`config.mk`:
```
export PLATFORM = ihp-sg13g2
export DESIGN_NAME = muldiv_unit
export DESIGN_NICKNAME = d
export VERILOG_FILES = /design/src/rtl/muldiv_unit_pkg.sv /design/src/rtl/div_iter_step.sv /design/src/rtl/muldiv_unit.sv
export SDC_FILE = /design/constraint.sdc
export NUM_CORES = 2
export LEC_CHECK = 0
export ABC_AREA = 0
export BUFFER_PORTS_ARGS = -buffer_cell sg13g2_buf_1
export CAP_MARGIN = 20
export CORE_ASPECT_RATIO = 1.75
export CORE_MARGIN = 20
export CORE_UTILIZATION = 25
export DETAILED_ROUTE_END_ITERATION = 8
export GPL_TIMING_DRIVEN = 0
export PLACE_DENSITY = 0.49
export SYNTH_ARGS = -nofsm -noshare
export SYNTH_HDL_FRONTEND = slang
export SYNTH_SLANG_ARGS = --single-unit
```
`constraint.sdc`:
```
create_clock -name clk -period 5.79 [get_ports clk]
set_clock_uncertainty 0.15 [all_clocks]
set_input_delay 0 -clock clk [delete_from_list [all_inputs] [get_ports clk]]
set_output_delay 0 -clock clk [all_outputs]
set_load 0.05 [all_outputs]
```
`src/rtl/muldiv_unit_pkg.sv`:
```
// rtl/muldiv_unit_pkg.sv - shared encodings and constants for the multiply/divide unit
package muldiv_unit_pkg;

    localparam int MD_DEFAULT_BITS = 32;

    typedef enum logic [1:0] {
        MD_MULT  = 2'd0,
        MD_MULTU = 2'd1,
        MD_DIV   = 2'd2,
        MD_DIVU  = 2'd3
    } md_op_e;

    typedef enum logic [1:0] {
        ST_IDLE = 2'd0,
        ST_MUL  = 2'd1,
        ST_DIV  = 2'd2,
        ST_FIX  = 2'd3
    } md_state_e;

    // Quotient reported for a zero divisor; every bit is set, so the top
    // replicates bit 0 to whatever operand width it is built with.
    localparam logic [MD_DEFAULT_BITS-1:0] DIV_ZERO_LO = '1;

endpackage

```
`src/rtl/div_iter_step.sv`:
```
// rtl/div_iter_step.sv - one combinational restoring-division step
module div_iter_step #(
    parameter int DATA_BITS = 32
) (
    input  logic [DATA_BITS-1:0] rem_i,
    input  logic [DATA_BITS-1:0] quo_i,
    input  logic [DATA_BITS-1:0] divisor_i,
    output logic [DATA_BITS-1:0] rem_o,
    output logic [DATA_BITS-1:0] quo_o
);

    logic [DATA_BITS:0] shifted;
    logic [DATA_BITS:0] trial;

    // Shift the next dividend bit into the remainder, trial-subtract, keep on no borrow.
    always_comb begin
        shifted = {rem_i, quo_i[DATA_BITS-1]};
        trial   = shifted - {1'b0, divisor_i};
        if (trial[DATA_BITS]) begin
            rem_o = shifted[DATA_BITS-1:0];
            quo_o = {quo_i[DATA_BITS-2:0], 1'b0};
        end else begin
            rem_o = trial[DATA_BITS-1:0];
            quo_o = {quo_i[DATA_BITS-2:0], 1'b1};
        end
    end

endmodule

```
`src/rtl/muldiv_unit.sv`:
```
// rtl/muldiv_unit.sv - multicycle multiply/divide unit with architectural HI/LO
module muldiv_unit
    import muldiv_unit_pkg::*;
#(
    parameter int DATA_BITS = MD_DEFAULT_BITS,
    parameter int CNT_BITS  = 6
) (
    input  logic                 clk,
    input  logic                 rst_n,
    input  logic                 start,
    input  logic [1:0]           op,
    input  logic [DATA_BITS-1:0] a,
    input  logic [DATA_BITS-1:0] b,
    input  logic                 mthi,
    input  logic                 mtlo,
    input  logic                 cancel,
    output logic                 busy,
    output logic                 done,
    output logic [DATA_BITS-1:0] lo,
    output logic [DATA_BITS-1:0] hi
);

    md_state_e            state_q, state_d;
    md_op_e               op_q, op_d;
    logic [DATA_BITS-1:0] a_q, a_d;
    logic [DATA_BITS-1:0] b_q, b_d;
    logic [DATA_BITS-1:0] rem_q, rem_d;
    logic [DATA_BITS-1:0] quo_q, quo_d;
    logic [DATA_BITS-1:0] dvs_q, dvs_d;
    logic [CNT_BITS-1:0]  cnt_q, cnt_d;
    logic [DATA_BITS-1:0] hi_q, hi_d;
    logic [DATA_BITS-1:0] lo_q, lo_d;
    logic                 done_q, done_d;

    logic [DATA_BITS-1:0]   rem_nx, quo_nx;
    logic [2*DATA_BITS-1:0] ext_a, ext_b, prod;
    logic [DATA_BITS-1:0]   q_fix, r_fix;
    logic                   mul_signed, a_in_neg, b_in_neg;

    div_iter_step #(.DATA_BITS(DATA_BITS)) u_step (
        .rem_i     (rem_q),
        .quo_i     (quo_q),
        .divisor_i (dvs_q),
        .rem_o     (rem_nx),
        .quo_o     (quo_nx)
    );

    // Product and sign-fixup datapath; the low 2W bits of a 2W-wide product
    // of extended operands are correct for both signed and unsigned forms.
    always_comb begin
        mul_signed = (op_q == MD_MULT);
        ext_a      = {{DATA_BITS{mul_signed & a_q[DATA_BITS-1]}}, a_q};
        ext_b      = {{DATA_BITS{mul_signed & b_q[DATA_BITS-1]}}, b_q};
        prod       = ext_a * ext_b;
        q_fix      = quo_q;
        r_fix      = rem_q;
        if (op_q == MD_DIV) begin
            if (a_q[DATA_BITS-1] ^ b_q[DATA_BITS-1]) q_fix = -quo_q;
            if (a_q[DATA_BITS-1])                    r_fix = -rem_q;
        end
        a_in_neg = (op == MD_DIV) && a[DATA_BITS-1];
        b_in_neg = (op == MD_DIV) && b[DATA_BITS-1];
    end

    // Next-state and register updates; cancel overrides every other input.
    always_comb begin
        state_d = state_q;
        op_d    = op_q;
        a_d     = a_q;
        b_d     = b_q;
        rem_d   = rem_q;
        quo_d   = quo_q;
        dvs_d   = dvs_q;
        cnt_d   = cnt_q;
        hi_d    = hi_q;
        lo_d    = lo_q;
        done_d  = 1'b0;
        if (cancel) begin
            state_d = ST_IDLE;
        end else begin
            case (state_q)
                ST_IDLE: begin
                    if (start) begin
                        op_d = md_op_e'(op);
                        a_d  = a;
                        b_d  = b;
                        if (op[1]) begin
                            state_d = ST_DIV;
                            rem_d   = '0;
                            cnt_d   = '0;
                            quo_d   = a_in_neg ? -a : a;
                            dvs_d   = b_in_neg ? -b : b;
                        end else begin
                            state_d = ST_MUL;
                        end
                    end else begin
                        if (mthi) hi_d = a;
                        if (mtlo) lo_d = a;
                    end
                end
                ST_MUL: begin
                    hi_d    = prod[2*DATA_BITS-1:DATA_BITS];
                    lo_d    = prod[DATA_BITS-1:0];
                    done_d  = 1'b1;
                    state_d = ST_IDLE;
                end
                ST_DIV: begin
                    rem_d = rem_nx;
                    quo_d = quo_nx;
                    cnt_d = cnt_q + CNT_BITS'(1);
                    if (cnt_q == CNT_BITS'(DATA_BITS - 1)) state_d = ST_FIX;
                end
                ST_FIX: begin
                    if (b_q == '0) begin
                        lo_d = {DATA_BITS{DIV_ZERO_LO[0]}};
                        hi_d = a_q;
                    end else begin
                        lo_d = q_fix;
                        hi_d = r_fix;
                    end
                    done_d  = 1'b1;
                    state_d = ST_IDLE;
                end
                default: state_d = ST_IDLE;
            endcase
        end
    end

    // State and datapath registers with asynchronous clear.
    always_ff @(posedge clk or negedge rst_n) begin
        if (!rst_n) begin
            state_q <= ST_IDLE;
            op_q    <= MD_MULT;
            a_q     <= '0;
            b_q     <= '0;
            rem_q   <= '0;
            quo_q   <= '0;
            dvs_q   <= '0;
            cnt_q   <= '0;
            hi_q    <= '0;
            lo_q    <= '0;
            done_q  <= 1'b0;
        end else begin
            state_q <= state_d;
            op_q    <= op_d;
            a_q     <= a_d;
            b_q     <= b_d;
            rem_q   <= rem_d;
            quo_q   <= quo_d;
            dvs_q   <= dvs_d;
            cnt_q   <= cnt_d;
            hi_q    <= hi_d;
            lo_q    <= lo_d;
            done_q  <= done_d;
        end
    end

    assign busy = (state_q != ST_IDLE);
    assign done = done_q;
    assign hi   = hi_q;
    assign lo   = lo_q;

endmodule

```
; Word-level counts from Yosys, hierarchy flattened
; Index checks and enable logic that the tools add are counted.
[classes]
add_sub_neg = 6
n_mul = 1
eq_ne = 13
n_mux = 32
bitwise = 4
n_reduce_logical = 15
[op_table]
columns = cell, count
row1 = $mux 32, 17
row2 = $pmux 32 s3, 2
row3 = $neg 32->32, 4
row4 = $pmux 32 s2, 2
row5 = $mul 33x33->64, 1
row6 = $sub 33x32->33, 1
row7 = $logic_not 32->1, 1
row8 = $reduce_and 4->1, 4
row9 = $mux 6, 2
row10 = $pmux 6 s2, 1
row11 = $ne 2x2->1 const B, 5
row12 = $eq 2x2->1 const B, 4
row13 = $mux 2, 4
row14 = $add 6x1->6 const B, 1
row15 = $eq 6x5->1 const B, 1
row16 = $ne 3x3->1 const B, 2
row17 = $pmux 2 s3, 1
row18 = $logic_not 2->1, 2
row19 = $reduce_bool 2->1, 2
row20 = $mux 1, 3
row21 = $reduce_and 3->1, 1
row22 = $reduce_bool 3->1, 1
row23 = $and 1x1->1, 2
row24 = $eq 2x1->1 const B, 1
row25 = other kinds (5), 6
[word_totals]
reg_bits = 235
input_bits = 72

; Longest topological paths before layout
[logic_depth]
ltp_word = 6
ltp_mapped = 52
ltp_nobuf = 35

; Hierarchy
; A second synthesis with hierarchy kept.
[hier_totals]
hier_cells = 12496
hier_area_um2 = 137692.5
[by_module_without_submodules]
columns = module, n_inst, cells_each, area_each_um2
row1 = muldiv_unit, 1, 11616, 128951.3
row2 = div_iter_step, 1, 880, 8741.2

; Worst setup path after synthesis
; No wires, ideal clock.
[synth_timing]
kind = flip-flop to flip-flop
start = reg b_q[5]
end = reg hi_q[29], in the netlist hi[29]
setup_ns = 0.126
t_arrival_ns = 4.979
required_time_ns = 5.514
slack_ns = 0.535
stages_incl_launch_ff = 50
path_buffers = 14
cell_sequence = dfrbpq_1 -> buf_8 -> buf_4 -> nand2_1 -> xnor2_1 -> xnor2_1 -> buf_2 -> or4_1 -> nand4_1 -> xnor2_1 -> buf_2 -> xnor2_1 -> buf_1 -> mux2_1 -> nor4_1 -> a21oi_1 -> and2_1 -> nor4_2 -> [14 not listed] -> a22oi_1 -> buf_2 -> o21ai_1 -> buf_2 -> a221oi_1 -> buf_2 -> o21ai_1 -> nand3_1 -> nand2_1 -> a21o_1 -> a221oi_1 -> buf_2 -> a21oi_1 -> o21ai_1 -> o21ai_1 -> xnor2_1 -> a221oi_1 -> o21ai_1
[synth_via]
elab_chain_cells = 3
[synth_rtl]
columns = item, line_no
row1 = start: declaration, muldiv_unit.sv:26  ; logic [DATA_BITS-1:0] b_q, b_d;
row2 = start signal: assignment, muldiv_unit.sv:135  ; b_q <= '0;
row3 = start signal: assignment, muldiv_unit.sv:147  ; b_q <= b_d;
row4 = branches (longest 2 deep; another with $mul 33x33->64), -
row5 = $pmux 32 s3 (*), muldiv_unit.sv:81  ; case (state_q)
row6 = end signal: assignment, muldiv_unit.sv:152  ; hi_q <= hi_d;
row7 = end: declaration, muldiv_unit.sv:31  ; logic [DATA_BITS-1:0] hi_q, hi_d;
; Mark *: on every way between the ends.
; A chain may end at the register's enable or synchronous reset.

; Final worst setup path
[layout_timing]
start = reg b_q[31]
end = reg hi_q[29], in the netlist hi[29]
[layout_via]
elab_chain_cells = 3
[layout_rtl]
columns = item, line_no
row1 = $and 1x1->1 / $logic_not 32->1 (equally long branches), "muldiv_unit.sv:53, muldiv_unit.sv:114"
row2 = $mul 33x33->64 / $mux 32 (equally long branches), "muldiv_unit.sv:54, muldiv_unit.sv:114"
row3 = $pmux 32 s3 (*), muldiv_unit.sv:81
; Mark *: on every way between the ends. The rest lies on a longest branch, timed or not.

==> metrics.txt <==
Seq/Total Area, Yosys 8.74%; Well-Tap Cells 0; share of the synthesized area in the top cell type 19.4%; layout net count 13300; most common flop cell mapped by yosys dfrbpq_1; via count 92900; top cells by area, synth xnor2_1, nand2_1, o21ai_1; Synth area leader xnor2_1; commonest cells in the netlist nand2_1, xnor2_1, o21ai_1; Required @ worst endpoint 5770 ps; clock-pin slew on the worst setup and hold paths 30 ps; crit-path most repeated cell buf_2; Ports 138; PnR worst setup slack -2010 ps; violated checks setup timing; Die Wd 589 um; fin crit period 7800 ps; slowest stage delay, CP 370 ps; clock root buffer buf_16; row count 253; DR DRC count 0; clock latency at the later pin of the worst-skew pair 270 ps; Final Util 29.1%; antenna-violating nets left 0; status finished with violations; total gr overflow 0; Placed Cells 12500; DP Wirelength 536000 um; Die H 1000 um; Max Fclk 0.128 GHz; Global Route Usage Sum 12.8%; r2r setup slk -2010 ps; vias per cell 7.04; max_slew headroom 61.6%; Worst EP arrival 7780 ps; initial detailed-routing violation count 11100; hold path depth 2; Avg Synthesized Cell Area 11.2 sq um; TritonCTS clock tree done; number of synthesized register bits 235; IO Port Bufs 92; Inserted Clock Buffers 39; CTS sink count 235; Area Overhead vs Synth 16.0%; vias in the first global route 79100; syn_nets 11800; Worst Hold End hi[24]; RSZ-0062 raised after global routing yes; drt total wl 611000 um; worst-path fanout max 8; R2R Path End hi[29]; Starting Density 25.1%; max_cap viols 0; R2R depth 43; Synth cell types 36; initial antenna violation count 30; fillers 37000; Setup Slack @ Placement -5400 ps; Final setup viols 30; largest net degree at the start of global routing 9; multi-input logic area 102000 sq um; fin crit share 135%; routed wl Metal4 143000 um; pins over their fanout limit 0; Metal2 Routed Length 277000 um; CORE AREA 525000 sq um; Hold WS 129 ps; kind of critical path reg -> reg; Hold Startpoint hi[24]; Top Layer Used Metal5; Metal3 wire length 189000 um; slowest stage cell, crit path a221oi_1; Synth Cell Area 132000 sq um; synthesized instance count 11800; layout cell share with drive strength beyond 1 11.8%; R2R Path Start b_q[31]; Bufs on Longest Clock Path 3; non-filler instance count after layout 13200; crit end category flop; crit start category flop; first-pass GRT wire length 790000 um; Final Max Slew Viols 0; final-report hold violation count 0; worst slew pin tran 962 ps; number of H-tree levels 3; most frequent cell after synthesis nand2_1; Die ar. 589000 sq um; Yosys warning count 1; routed len/inst 46.3 um; first-pass iteration count of the detailed router 7; hold crit path type reg -> reg; global placer's final weighted congestion 0.625; Reg area 11600 sq um
-- layout make-up --
cell class / count / area share [%]
timing repair buffer: 1417 / 11.2
sequential: 235 / 7.56
inverter: 237 / 0.866
clock buffer: 42 / 1.25
multi-input combinational: 9718 / 66.9
buffer: 1541 / 12.3
antenna: 4 / 0.0142
-- critical path, delay by kind of cell (launching register included) --
kind	cells	cell delay, ps
compound gates	10	1630
xor+xnor	10	1930
buf+inv	14	2570
flops	1	300
simple gates	9	1040
-- timing repair --
item | 4_1_cts | 5_1_grt
cloned | 0 | 0
setup buffers | 446 | 259
resized for setup | 1062 | 311
setup endpoints to repair | 79 | 73
pin swaps | 364 | 313
hold endpoints to repair | 103 | 0
hold buffers | 70 | 0
-- registers in the layout (all words and copies together), names as in the netlist --
register / count
a_q: 32
b_q: 32
cnt_q: 6
done: 1
dvs_q: 32
hi: 32
lo: 32
op_q: 2
quo_q: 32
rem_q: 32
state_q: 2
-- placed cells by master (no fill, tap or decap), drive strengths merged, types with 179 or more instances in the layout --
cell type / count
inv: 237
nand2b: 214
nor2b: 179
and2: 273
nand4: 258
nand2: 1946
nor2: 739
o21ai: 1280
xnor2: 1763
a21oi: 697
nand3: 212
dfrbpq: 235
a21o: 286
xor2: 642
or2: 232
a22oi: 296
nor3: 190
buf: 2930
-- kinds of logic after synthesis --
family / Yosys count / synth area share, %
AOI/OAI and AO/OA: 2671 / 20.1
DFF: 235 / 8.74
buffers and inverters: 1818 / 14.5
xor gates and xnor gates: 2405 / 26.5
muxes: 99 / 1.36
and+or+nand+nor: 4543 / 28.9
-- how the worst max path moves through the flow --
stage,start,to,slack (ps)
2_1_floorplan,b_q[5],hi[29],530
3_3_place_gp,a_q[2],hi[28],-3410
3_5_place_dp,a_q[0],hi[28],-5400
4_1_cts,b_q[1],hi[29],-2270
5_1_grt,b_q[3],hi[29],-2570
6_report,b_q[31],hi[29],-2010
-- through the flow --
stage          TNS, ps  area (sq um)
2_1_floorplan        0        132000
3_3_place_gp   -217020        132000
3_5_place_dp   -172310        137000
4_1_cts         -44860        149000
5_1_grt         -52720        153000
6_report        -37970        153000
-- metal layers --
metal,track usage (%),vias up
Metal5,0.00286,-
Metal4,7.57,431
Metal2,31.9,43800
Metal3,14.1,7214
Metal1,-,41500
Power is left out: the tool's default activity adds up to more than one toggle a clock period on the data nets, which glitch-free logic cannot reach.
